==> config.mk <==
export PLATFORM = asap7
export DESIGN_NAME = multi_input_adder_with_rounding
export DESIGN_NICKNAME = d
export VERILOG_FILES = /design/src/rtl/multi_input_adder_with_rounding_pkg.sv /design/src/rtl/multi_input_adder_with_rounding_adder_tree.sv /design/src/rtl/multi_input_adder_with_rounding.sv
export SDC_FILE = /design/constraint.sdc
export NUM_CORES = 1
export LEC_CHECK = 0
export BUFFER_PORTS_ARGS = -buffer_cell BUFx4_ASAP7_75t_R
export CAP_MARGIN = 40
export CELL_PAD_IN_SITES_DETAIL_PLACEMENT = 2
export CELL_PAD_IN_SITES_GLOBAL_PLACEMENT = 2
export CORE_UTILIZATION = 35
export CORNER = WC
export CTS_CLUSTER_DIAMETER = 50
export DETAILED_ROUTE_END_ITERATION = 7
export HOLD_SLACK_MARGIN = 15.0
export PLACE_DENSITY = 0.95
export SLEW_MARGIN = 20
export SYNTH_ARGS = -nofsm -noshare
export SYNTH_HDL_FRONTEND = slang
export SYNTH_SLANG_ARGS = --single-unit
==> constraint.sdc <==
# times in ps, capacitances in fF
create_clock -name clk -period 1310 [get_ports clk]
set_clock_uncertainty 20 [all_clocks]
set_input_delay 262 -clock clk [delete_from_list [all_inputs] [get_ports clk]]
set_output_delay 262 -clock clk [all_outputs]
set_load 2 [all_outputs]
==> src/rtl/multi_input_adder_with_rounding_pkg.sv <==
// Shared width/shift/saturation helpers for the multi-input rounding adder.
package multi_input_adder_pkg;

  // Exact-sum width: one growth bit per tree level.
  function automatic int sum_width(int num_input, int width_in);
    return (num_input > 1) ? width_in + $clog2(num_input) : width_in;
  endfunction

  // Tree depth; a single operand needs no adders.
  function automatic int tree_levels(int num_input);
    return (num_input > 1) ? $clog2(num_input) : 0;
  endfunction

  // Binary-point realignment: positive drops LSBs (rounded), negative pads LSBs.
  function automatic int frac_shift(int width_in, int width_out);
    return width_in - width_out;
  endfunction

  // Clamp into the representable result range. The 64-bit container is wider
  // than any intermediate the top module builds, so the compare is exact.
  function automatic longint saturate(longint value, int width_out, bit is_signed);
    longint hi, lo;
    if (is_signed) begin
      hi = (longint'(1) <<< (width_out - 1)) - 1;
      lo = -(longint'(1) <<< (width_out - 1));
    end else begin
      hi = (longint'(1) <<< width_out) - 1;
      lo = 0;
    end
    if (value > hi) return hi;
    if (value < lo) return lo;
    return value;
  endfunction

endpackage

==> src/rtl/multi_input_adder_with_rounding_adder_tree.sv <==
// Combinational balanced adder tree; leaves padded to a power of two with 0.
module adder_tree
  import multi_input_adder_pkg::*;
#(
  parameter int NUM_INPUT = 4,
  parameter int WIDTH_IN  = 8,
  parameter int SUM_W     = sum_width(NUM_INPUT, WIDTH_IN)
) (
  input  logic [WIDTH_IN-1:0] operands [NUM_INPUT],
  input  logic                is_signed,
  output logic [SUM_W-1:0]    sum
);

  localparam int LEVELS = tree_levels(NUM_INPUT);
  localparam int LEAVES = 1 << LEVELS;

  // node[l][i]: partial sums at level l; level 0 holds the extended operands
  logic [SUM_W-1:0] node [LEVELS+1][LEAVES];

  genvar l, i;

  // Leaf extension; missing leaves are zero so they never inject X
  for (i = 0; i < LEAVES; i++) begin : g_leaf
    if (i < NUM_INPUT) begin : g_op
      if (SUM_W > WIDTH_IN) begin : g_ext
        assign node[0][i] = {{(SUM_W-WIDTH_IN){is_signed & operands[i][WIDTH_IN-1]}}, operands[i]};
      end else begin : g_noext
        assign node[0][i] = operands[i];
      end
    end else begin : g_pad
      assign node[0][i] = '0;
    end
  end

  // Pairwise reduction; slots above the live count at each level tie to 0
  for (l = 0; l < LEVELS; l++) begin : g_lvl
    for (i = 0; i < LEAVES; i++) begin : g_node
      if (i < (LEAVES >> (l + 1))) begin : g_add
        assign node[l+1][i] = node[l][2*i] + node[l][2*i+1];
      end else begin : g_zero
        assign node[l+1][i] = '0;
      end
    end
  end

  assign sum = node[LEVELS][0];

endmodule

==> src/rtl/multi_input_adder_with_rounding.sv <==
// N-operand adder: exact tree sum, optional fraction realign/round, saturate,
// then one ena-gated register with async active-low reset.
module multi_input_adder_with_rounding
  import multi_input_adder_pkg::*;
#(
  parameter int NUM_INPUT   = 4,
  parameter int WIDTH_IN    = 8,
  parameter int WIDTH_OUT   = 8,
  parameter int IS_SIGNED   = 1,
  parameter int IS_FRACTION = 0
) (
  input  logic                 clk,
  input  logic                 rst_n,
  input  logic                 ena,
  input  logic [WIDTH_IN-1:0]  din [NUM_INPUT],
  output logic [WIDTH_OUT-1:0] dout
);

  localparam int SUM_W = sum_width(NUM_INPUT, WIDTH_IN);
  localparam int SH    = frac_shift(WIDTH_IN, WIDTH_OUT);

  logic [SUM_W-1:0]     sum;
  longint               sum64;
  longint               value;
  logic [WIDTH_OUT-1:0] sat;

  adder_tree #(
    .NUM_INPUT (NUM_INPUT),
    .WIDTH_IN  (WIDTH_IN),
    .SUM_W     (SUM_W)
  ) u_tree (
    .operands  (din),
    .is_signed (IS_SIGNED != 0),
    .sum       (sum)
  );

  // Widen the exact sum into a 64-bit signed container for rounding/clamping
  assign sum64 = (IS_SIGNED != 0) ? longint'($signed(sum)) : longint'(sum);

  // Rounding add happens in the wide container, so it can never wrap
  if (IS_FRACTION != 0 && SH > 0) begin : g_round
    assign value = (sum64 + (longint'(1) <<< (SH - 1))) >>> SH;
  end else if (IS_FRACTION != 0) begin : g_pad
    assign value = sum64 <<< (-SH);
  end else begin : g_int
    assign value = sum64;
  end

  assign sat = WIDTH_OUT'(saturate(value, WIDTH_OUT, IS_SIGNED != 0));

  // Output register: reset dominates, ena=0 holds
  always_ff @(posedge clk or negedge rst_n) begin
    if (!rst_n)   dout <= '0;
    else if (ena) dout <= sat;
  end

endmodule

== Yosys cells after proc, flatten, opt, wreduce, memory -nomap -nowiden ==
Cells that the tools add are included.
Storage, ports and cells
  bits in registers: 8
  word-level logic and storage cells: 13
  input port bits: 35
Operators by class
  $add $sub $neg: 3
  mux-type cells: 7
  magnitude comparators: 2
Operator list (number)
  $mux 8: 3
  $add 8x8->9: 2
  $add 9x9->10: 1
  $gt 10x8->1 const B: 1
  $lt 10x8->1 const B: 1
  $mux 7: 1
  $mux 1: 3

== Longest topological paths before layout ==
Gate-level depths: netlist of the first run.
  word-level depth: 7
  depth in mapped cells: 13
  gate-level depth less buffers: 12

== Hierarchy ==
From an unflattened synthesis of the first run, not the netlist that was laid out.
Unflattened totals
  cell total of the unflattened synthesis: 140
  area total of the unflattened synthesis: 17.146 um^2
Modules (own cells, without submodules)
  adder_tree: area an instance 11.270 um^2, cells each 102, times used 1
  multi_input_adder_with_rounding: area an instance 5.876 um^2, cells each 38, times used 1

== Least setup slack after synthesis of the first run ==
OpenSTA, ideal clock, no wires.
  kind: input to register
  from: input port din[9] in the netlist's numbering
  to: register dout[0]
  path buffers: 1
  setup slack: 359.6 ps
  arrival: 897.9 ps
  data required time: 1257.6 ps
  stages on the path: 13
  setup time: 32.4 ps
  cells stage by stage: FAx1 -> INVx1 -> FAx1 -> NOR2x1 -> FAx1 -> FAx1 -> MAJx2 -> AO221x1 -> AND3x1 -> XOR2x2 -> AO211x2 -> OA211x2 -> BUFx6f
On the way
  word-level cells in the longest chain between the ends: 7
  elaborated cells between the ends (all ways): 11
  classes of those cells: 2 x add/sub; 2 x order compare; 7 x mux
RTL lines
  from (decl): line multi_input_adder_with_rounding.sv:15  | input logic [WIDTH_IN-1:0] din [NUM_INPUT],
  $add 8x8->9 (*): line multi_input_adder_with_rounding_adder_tree.sv:39  | assign node[l+1][i] = node[l][2*i] + node[l][2*i+1];
  $add 9x9->10 (*): line multi_input_adder_with_rounding_adder_tree.sv:39
  $gt 10x8->1 or $lt 10x8->1 (tied branches): line multi_input_adder_with_rounding_pkg.sv:30, multi_input_adder_with_rounding_pkg.sv:31
  $mux 7 or $mux 1 (tied branches): line multi_input_adder_with_rounding_pkg.sv:30, multi_input_adder_with_rounding_pkg.sv:31
  $mux 8 or $mux 1 (tied branches): line multi_input_adder_with_rounding_pkg.sv:31  | if (value < lo) return lo;
  $mux 8: line multi_input_adder_with_rounding_pkg.sv:32  | return value;
  $mux 8 (*): line multi_input_adder_with_rounding_pkg.sv:31
  to (signal assigned): line multi_input_adder_with_rounding.sv:54  | else if (ena) dout <= sat;
  to (decl): line multi_input_adder_with_rounding.sv:16  | output logic [WIDTH_OUT-1:0] dout
Every way passes the cells marked *; elsewhere a longest branch is shown, timed or not. The select of a mux whose other input is x is not followed.
A chain may end at the register's enable or synchronous reset.

== Final worst setup path of the first run ==
  from: input port din[9] in the netlist's numbering
  to: register dout[5]
The elaborated chain is that of the path after synthesis.

==> summary.txt, run 1 <==
Site Rows - 26
Max cap viols - 0
Pre-CTS setup slack - 294 ps
Cell Pwr Density - 2530 nW/um2
Nets - 236
Effective utilization at floorplan - 36.0%
Status - completed
Unrepaired setup endpoints after global routing - false
Critical Path AT - 957 ps
Max H-tree Level - 1
DRC violations left - 0
Vias in the first global route - 1392
Worst reg2reg path depth - 2
Most flop-heavy register - dout
Design Power - 0.0000580 W
Mapped Area - 17.9 um2
Global-route wire length before repair - 625 um
CTS tree - done
Primary FF master, synth - DFFASRHQNx1
Yosys reg bits - 8
Synth Instances - 141
CTS Buf Count - 3
CP Capture Type - flop
IO Port Bufs - 42
GRT overflow - 0
Critical Path RT - 1314 ps
Area growth syn-to-layout - 28.0%
Detail Placement HPWL - 334 um
Leakage - 199 nW
Die area - 83.7 um2
Share of cells above drive strength 1 - 46.4%
Slew Limit Fails - 0
Crit-path cells - BUFx4 -> FAx1 -> INVx1 -> FAx1 -> NOR2x1 -> FAx1 -> FAx1 -> MAJx2 -> AO221x1 -> AND3x1 -> XOR2x2 -> AO211x2 -> OA211x2
Post-synth top area cell - FAx1
P_int - 0.0000359 W
Worst-path clk slew - 22 ps
Final worst slack - 357 ps
Clock Power Share - 6.2%
Count leader, synth - INVx1
Worst-skew pair later-pin latency - 54 ps
Max_slew headroom - 36.4%
Min Tclk post-route - 953 ps
Crit path to - dout[5]
Min-Delay Path Class - flop to flop
Share of synthesized registers carrying an async set or reset - 100%
Top cell type's share of synthesized area - 18.3%
Die Width - 9.15 um
Setup Buffers After CTS - 0
Die Y - 9.15 um
Setup Crit Path Kind - primary input to flop
Post-synth cell types - 26
Clk buf depth - 2
F_max - 1050 MHz
Iteration-0 DRC Markers - 18
Crit. Startpoint - din[9]
Hold slack - 87.9 ps
Switch Pwr - 0.0000220 W
Post-CTS Hold Buffers - 0
DP Area - 22.7 um2
Via density - 5.19
Overall Global Routing Usage - 5.62%
Reg2reg start - dout[1]
Tcrit/Tclk final - 72.7%
Vias - 1220
Sw Share - 37.9%
Combinational Power Share - 73.1%
Ant. Diodes - 0
Core box area - 49.7 um2
Setup TNS after final layout - 0 ps
Synth area leaders - FAx1 (18%), DFFASRHQNx1 (17%), XNOR2x2 (9.0%)
Slowest CP cell - FAx1
YS warnings - 1
Final hold vios - 0
Biggest regs - dout: 8 flops
Global placement routability congestion - 0.493
Crit-path max FO - 7
Wire per inst - 1.50 um
Final setup fails - 0
Seq/Total Area, Yosys - 17.0%
Most frequent cells after synthesis - INVx1 (28), NAND2x1 (17), FAx1 (16)
Least-Margin Pin Slew - 204 ps
Synth Area per Inst - 0.127 um2
Post_cts resized - 0
# clock sinks - 8
Most frequent CP cell - FAx1
Reg2reg setup slack - 1090 ps
CP peak stage delay - 93 ps
Finished Cell Area - 22.9 um2
Root buffer cell - BUFx2
Ports - 43
Detailed Routing Iterations Pass 1 - 2
Pin count of the biggest net entering global routing - 12
Reg-to-reg endpoint - dout[1]
Sequential share of power - 20.7%
Crit path launch type - primary input
Max reg flops - 8
Post-Route WL - 352 um
Fillers - 323
VDD IR max - 0.000486 V
ANT nets after route - 0
-- placed cells by master (no fill, tap or decap) --
cell,count
AND2x2,1
AND3x1,2
AO211x2,1
AO21x1,6
AO221x1,1
AO31x2,1
AOI211x1,1
AOI22x1,1
BUFx2,3
BUFx4,42
DFFASRHQNx1,8
FAx1,16
INVx1,28
INVx2,1
MAJx2,5
NAND2x1,17
NAND3x1,2
NOR2x1,3
OA211x2,8
OA21x2,3
OAI21x1,2
OR2x2,6
OR3x1,3
TIEHIx1,8
XNOR2x2,10
XOR2x2,4
-- how the worst min path moves through the flow --
stage	depth (start not counted)	from	slack, ps	end
6_report	2	dout[7]	88	dout[7]
3_5_place_dp	2	dout[7]	89	dout[7]
2_1_floorplan	2	dout[7]	81	dout[7]
4_1_cts	2	dout[7]	89	dout[7]
5_1_grt	2	dout[7]	93	dout[7]
3_3_place_gp	2	dout[7]	86	dout[7]
-- per-layer routing --
metal	share of wire [%]	vias to the layer above	GRT usage [%]	wire (um)
M1	-	477	-	-
M7	0	-	0	0
M5	6.5	2	2.70	23
M2	32	659	10.4	113
M6	0	0	0	0
M3	54	56	11.9	189
M4	7.4	26	2.25	26
-- stage by stage --
| step | std cells | utilization [%] |
|---|---|---|
| after floorplan | 148 | - |
| after global placement | 232 | 45.7 |
| after detailed placement | 232 | 45.7 |
| after CTS | 235 | 46.1 |
| after global routing | 235 | 46.1 |
| final | 235 | 46.1 |
-- final cells by class --
class	count	area [um2]	share of cell area (%)
Clock buffer	3	0.219	0.955
Inverter	29	1.28	5.60
Multi-Input combinational cell	93	12.2	53.3
Sequential cell	8	3.03	13.2
Tap cell	52	1.52	6.62
Tie cell	8	0.350	1.53
Timing Repair Buffer	42	4.29	18.7
-- power groups by stage --
stage | Clock (W) | Combinational, W | Sequential (W)
5_1_grt | 0.00000396 | 0.0000448 | 0.0000122
3_5_place_dp | 0 | 0.0000431 | 0.0000122
6_report | 0.00000360 | 0.0000424 | 0.0000120
4_1_cts | 0.00000364 | 0.0000431 | 0.0000121
3_3_place_gp | 0 | 0.0000419 | 0.0000120
2_1_floorplan | 0 | 0.0000412 | 0.0000119
-- critical path: cells and delay by family --
family | cells | cell delay, ps
adder cells (fa/ha/maj) | 5 | 360
AO/OA/AOI/OAI | 3 | 141
AND/OR/NAND/NOR | 2 | 73
buffers and inverters | 2 | 66
XOR/XNOR | 1 | 52
-- cells by family (layout without fill, tap and decap cells) --
group,after synthesis,in the layout,synth area share [%]
other,1,8,0.244
AND/OR/NAND/NOR,34,34,17.4
AO/OA/AOI/OAI,24,24,16.4
buffers and inverters,39,74,14.5
XOR/XNOR,14,14,12.6
adder cells (fa/ha/maj),21,21,21.9
flip-flops,8,8,17.0
(Power assumes the default switching activity.)
==> run 2, diff against run 1 <==
CORE_UTILIZATION = 32   (was 35)
PLACE_DENSITY = 0.9   (was 0.95)
clock period = 930 ps   (was 1310 ps; I/O delays follow)
==> run 2 against run 1 <==
Final area up 0.57%. Flip-flop and latch count did not move. Clock power up 44%. Critical path depth down 2. Total power increased by 41%. Core utilization decreased by 3.4 points. Global-route usage down 0.40 points. Non-clock buffer count rose by 1. Sequential power grew 42%. Largest power group unchanged. Critical endpoint unchanged.
==> summary.txt, run 2 (synthesized netlist as in run 1, its figures left out) <==
Status - completed
Ant. Diodes - 0 (unchanged)
Post-CTS Hold Buffers - 0 (unchanged)
Site Rows - 27 (+3.8%)
Hold slack - 89.3 ps (+1.34 ps)
CP peak stage delay - 122 ps (+29 ps)
Worst Hold Path Cells - 2 (unchanged)
Clk buf depth - 2 (unchanged)
Fillers - 359 (+11%)
Worst reg2reg path depth - 2 (unchanged)
CP Capture Type - flop
Unrepaired setup endpoints after global routing - false
Die area - 89.8 um2 (+7.3%)
Global placement routability congestion - 0.493 (unchanged)
Slowest CP cell - FAx1
CTS tree - done
Iteration-0 DRC Markers - 29 (+11)
CTS Buf Count - 3 (unchanged)
Post-Route Utilization - 42.7% (-3.4 points)
Most frequent CP cell - FAx1
Final setup fails - 0 (unchanged)
Biggest regs - dout: 8 flops
Setup Buffers After CTS - 0 (unchanged)
Slew Limit Fails - 0 (unchanged)
Crit path launch type - primary input
Die Width - 9.48 um (+3.6%)
Via density - 5.09 (-1.9%)
Crit. Startpoint - din[2]
Global-route wire length before repair - 600 um (-4.0%)
Tcrit/Tclk final - 91.4%
Post-Route WL - 347 um (-1.4%)
CP top delay family - adder cells
Worst-path clk slew - 23 ps (about the same)
Overall Global Routing Usage - 5.22% (-0.40 points)
Crit-path max FO - 7 (unchanged)
Leakage - 200 nW (+0.47%)
Max reg flops - 8 (unchanged)
Post_cts resized - 0 (unchanged)
Core box area - 53.9 um2 (+8.6%)
Min Tclk post-route - 850 ps
Wire per inst - 1.46 um (-2.7%)
F_max - 1180 MHz
Root buffer cell - BUFx2
WL M2 - 112 um (-0.88%)
Cell Pwr Density - 3560 nW/um2 (+40%)
Effective utilization at floorplan - 33.2% (-2.9 points)
IO Port Bufs - 42 (unchanged)
VDD IR max - 0.000633 V (+30%)
Setup Crit Path Kind - primary input to flop
Critical Path RT - 934 ps (-380 ps)
Crit-path cells - BUFx4 -> FAx1 -> FAx1 -> FAx1 -> FAx1 -> MAJx2 -> AO221x1 -> AND3x1 -> XOR2x2 -> AO211x2 -> OA211x2
Critical Path AT - 854 ps (-103 ps)
Vias in the first global route - 1402 (+0.72%)
Min-Delay Path Class - flop to flop
Max cap viols - 0 (unchanged)
Detail Placement HPWL - 321 um (-3.7%)
Pin count of the biggest net entering global routing - 12 (unchanged)
Reg2reg start - dout[1]
Max H-tree Level - 1 (unchanged)
Max_slew headroom - 34.5% (-1.9 points)
Least-Margin Pin Slew - 210 ps (+6.02 ps)
WL M4 - 26 um (unchanged)
# clock sinks - 8 (unchanged)
DRC violations left - 0 (unchanged)
GRT overflow - 0 (unchanged)
ANT nets after route - 0 (unchanged)
Share of cells above drive strength 1 - 46.7% (+0.29 points)
Ports - 43 (unchanged)
Vias - 1212 (-0.66%)
Area growth syn-to-layout - 28.8%
Most common cell after layout, fill and taps aside - BUFx4
Reg-to-reg endpoint - dout[1]
Final hold vios - 0 (unchanged)
Hold_sp - dout[7]
Most flop-heavy register - dout
Worst-skew pair later-pin latency - 55 ps (about the same)
Commonest cells after routing, fill and taps aside - BUFx4 (42), INVx1 (28), NAND2x1 (17)
Detailed Routing Iterations Pass 1 - 2 (unchanged)
WHS Endpoint - dout[7]
Nets - 237 (+0.42%)
WP buf/inv - 1 (-1)
Setup TNS after final layout - 0 ps (unchanged)
Routed length on M3 - 183 um (-3.2%)
Reg2reg setup slack - 701 ps (-388 ps)
Die Y - 9.48 um (+3.6%)
==> run 2: cell types whose count changed in the layout (fill, tap and decap cells not counted), sizes merged <==
cell / change
BUF: +1
==> run 2: area by class of cell <==
type	instances	area [um2]	share of cell area [%]
clock buffer	3	0.219	0.949
inverter	29	1.28	5.57
multi-input combinational	93	12.2	53.0
sequential	8	3.03	13.2
tap	54	1.57	6.84
tie	8	0.350	1.52
timing repair buffer	43	4.36	18.9
==> run 2: metrics by stage <==
| step | worst slack [ps] | cells | power [W] | cell area [um2] |
|---|---|---|---|---|
| after floorplan | 55.6 | 148 | 0.0000748 | 18.2 |
| after global placement | 35.4 | 235 | 0.0000761 | 22.8 |
| after detailed placement | 11.8 | 235 | 0.0000776 | 22.8 |
| after CTS | 70.7 | 238 | 0.0000829 | 23.0 |
| after global routing | 42.7 | 238 | 0.0000856 | 23.0 |
| final | 80.3 | 238 | 0.0000820 | 23.0 |
==> run 2: power by group <==
group	total, W	internal [W]	switching (W)	leakage, nW
combinational	0.0000598	0.0000340	0.0000256	177
clock	0.00000517	0.00000256	0.00000261	2.83
sequential	0.0000170	0.0000142	0.00000283	20.5
==> run 2: worst max-delay path by stage <==
| stage | to | cells past startpoint | slack (ps) |
|---|---|---|---|
| finish | dout[5] | 11 | 80 |
| global route | dout[5] | 11 | 43 |
| CTS | dout[5] | 11 | 71 |
| detailed placement | dout[0] | 11 | 12 |
| global placement | dout[0] | 13 | 35 |
| floorplan | dout[0] | 13 | 56 |
==> run 2: tightest hold or removal path, stage by stage, from the launching register on <==
cell,delay (ps)
DFFASRHQNx1,86
OR2x2,36
OAI21x1,10
==> run 2: metal layers <==
layer  track usage, %  vias to the layer above  part of all wire, %
M6                  0                        0                    0
M3               11.7                       54                   53
M4               2.13                       28                  7.5
M1                  -                      479                    -
M7                  0                        -                    0
M2               9.33                      651                   32
M5               2.13                        0                  7.2
==> run 3, diff against run 2 <==
CORE_UTILIZATION = 28   (was 32)
PLACE_DENSITY = 0.81   (was 0.9)
==> run 3 against run 2 <==
Final cell count increased by 1.7%. Largest power group unchanged. Critical path depth increased by 2. Combinational power decreased by 0.7%. Critical endpoint is now dout[6]. Register-to-register slack improved by 5 ps. Flip-flop and latch count unchanged. Sequential share of layout area decreased by 0.066 points. Worst hold slack got worse by 3.5 ps. Global-route usage decreased by 0.96 points. Non-clock buffer count unchanged. Clock power decreased by 3%.
==> summary.txt, run 3 (synthesized netlist as in run 1, its figures left out) <==
Post-Route WL - 309 um (-11%)
Area growth syn-to-layout - 29.4%
Finished Cell Area - 23.2 um2 (+0.51%)
Max cap viols - 0 (unchanged)
Setup TNS after final layout - 0 ps (unchanged)
ANT nets after route - 0 (unchanged)
Die Width - 9.99 um (+5.5%)
Detail Placement HPWL - 295 um (-8.3%)
CTS Buf Count - 3 (unchanged)
Crit-path max FO - 7 (unchanged)
Effective utilization at floorplan - 28.8% (-4.4 points)
CP Capture Type - flop
F_max - 1190 MHz (+0.93%)
Cells after DPL - 239 (+1.7%)
Slowest CP cell - FAx1
GRT overflow - 0 (unchanged)
Status - completed
WP buf/inv - 2 (+1)
Commonest cells after routing, fill and taps aside - BUFx4 (42), INVx1 (28), NAND2x1 (17)
Crit path launch type - primary input
Worst-skew pair later-pin latency - 55 ps (about the same)
Crit-path cells - BUFx4 -> FAx1 -> INVx1 -> FAx1 -> NOR2x1 -> FAx1 -> FAx1 -> MAJx2 -> AO221x1 -> AND3x1 -> XOR2x2 -> AO211x2 -> OA211x2
Slew Limit Fails - 0 (unchanged)
Critical Path AT - 845 ps (-8 ps)
CTS tree - done
Die area - 99.9 um2 (+11%)
Most frequent CP cell - FAx1
Unrepaired setup endpoints after global routing - false
VDD IR max - 0.000556 V (-12%)
Min Tclk post-route - 842 ps (-7.79 ps)
Vias in the first global route - 1358 (-3.1%)
Critical Path RT - 933 ps (about the same)
Clk buf depth - 2 (unchanged)
Final worst slack - 88.1 ps (+7.79 ps)
DP Area - 22.9 um2 (+0.51%)
Root buffer cell - BUFx2
Design Power - 0.0000813 W (-0.76%)
Pre-CTS setup slack - 23.7 ps (+12.0 ps)
Post_cts resized - 0 (unchanged)
Final setup fails - 0 (unchanged)
Setup Buffers After CTS - 0 (unchanged)
Post-CTS Hold Buffers - 0 (unchanged)
# clock sinks - 8 (unchanged)
Setup Crit Path Kind - primary input to flop
CP top delay family - adder cells
Global placement routability congestion - 0.518 (+5.0%)
IO Port Bufs - 42 (unchanged)
Tcrit/Tclk final - 90.5% (-0.84 points)
Vias - 1190 (-1.8%)
Cell Pwr Density - 3510 nW/um2 (-1.3%)
Overall Global Routing Usage - 4.26% (-0.96 points)
Detailed Routing Iterations Pass 1 - 2 (unchanged)
Core box area - 62.2 um2 (+15%)
Min-Delay Path Class - flop to flop
Layout Cells excl Fill - 242 (+1.7%)
Least-Margin Pin Slew - 199 ps (-10.4 ps)
Biggest regs - dout: 8 flops
Global-route wire length before repair - 564 um (-6.0%)
Site Rows - 29 (+7.4%)
Most flop-heavy register - dout
Via density - 4.92 (-3.4%)
Die Y - 9.99 um (+5.5%)
CP peak stage delay - 82 ps (-40 ps)
Iteration-0 DRC Markers - 49 (+69%)
DRC violations left - 0 (unchanged)
Wire per inst - 1.28 um (-12%)
Leakage - 200 nW (unchanged)
Nets - 237 (unchanged)
Ant. Diodes - 0 (unchanged)
Final hold vios - 0 (unchanged)
Ports - 43 (unchanged)
Most common cell after layout, fill and taps aside - BUFx4
Worst-path clk slew - 21 ps (about the same)
Max reg flops - 8 (unchanged)
Max_slew headroom - 37.7% (+3.2 points)
Pin count of the biggest net entering global routing - 12 (unchanged)
Share of cells above drive strength 1 - 46.7% (unchanged)
Max H-tree Level - 1 (unchanged)
run 3: layout make-up:
class	count	area [um2]
Sequential cell	8	3.03
Tap cell	58	1.69
Multi-Input combinational cell	93	12.2
Fill cell	386	39.0
Inverter	29	1.28
Timing Repair Buffer	43	4.36
Tie cell	8	0.350
Clock buffer	3	0.219
run 3: per-layer routing:
| metal | GRT usage (%) | wire (um) | vias to the layer above | share of wire [%] |
|---|---|---|---|---|
| M7 | 0 | 0 | - | 0 |
| M1 | - | - | 479 | - |
| M6 | 0 | 0 | 0 | 0 |
| M3 | 8.08 | 144 | 54 | 47 |
| M2 | 8.54 | 109 | 631 | 35 |
| M5 | 2.57 | 25 | 0 | 8.1 |
| M4 | 1.73 | 29 | 26 | 9.4 |
run 3: worst paths after layout:
kind / from / to / slack, ps / cells after the start
max reg2reg: dout[5] / dout[5] / 706 / 2
min: dout[7] / dout[7] / 86 / 2
max: din[9] / dout[6] / 88 / 13
max in group asynchronous: rst_n / dout[5] / 764 / 1
min in group asynchronous: rst_n / dout[6] / 111 / 1
min reg2reg: dout[7] / dout[7] / 86 / 2
run 3: tightest hold or removal path, stage by stage, from the launching register on:
cell and delay [ps]:
DFFASRHQNx1 84, OR2x2 35, OAI21x1 10
run 3: power by group:
| group | leakage (nW) | internal, W | switching, W |
|---|---|---|---|
| registers | 20.5 | 0.0000142 | 0.00000274 |
| clock network | 2.83 | 0.00000255 | 0.00000245 |
| logic | 177 | 0.0000340 | 0.0000252 |
run 3: metrics by stage:
| stage | hold WS (ps) | util [%] |
|---|---|---|
| after floorplan | 80.8 | - |
| after global placement | 87.1 | 36.9 |
| after detailed placement | 88.4 | 36.9 |
| after CTS | 88.0 | 37.3 |
| after global routing | 92.2 | 37.3 |
| final | 85.8 | 37.3 |
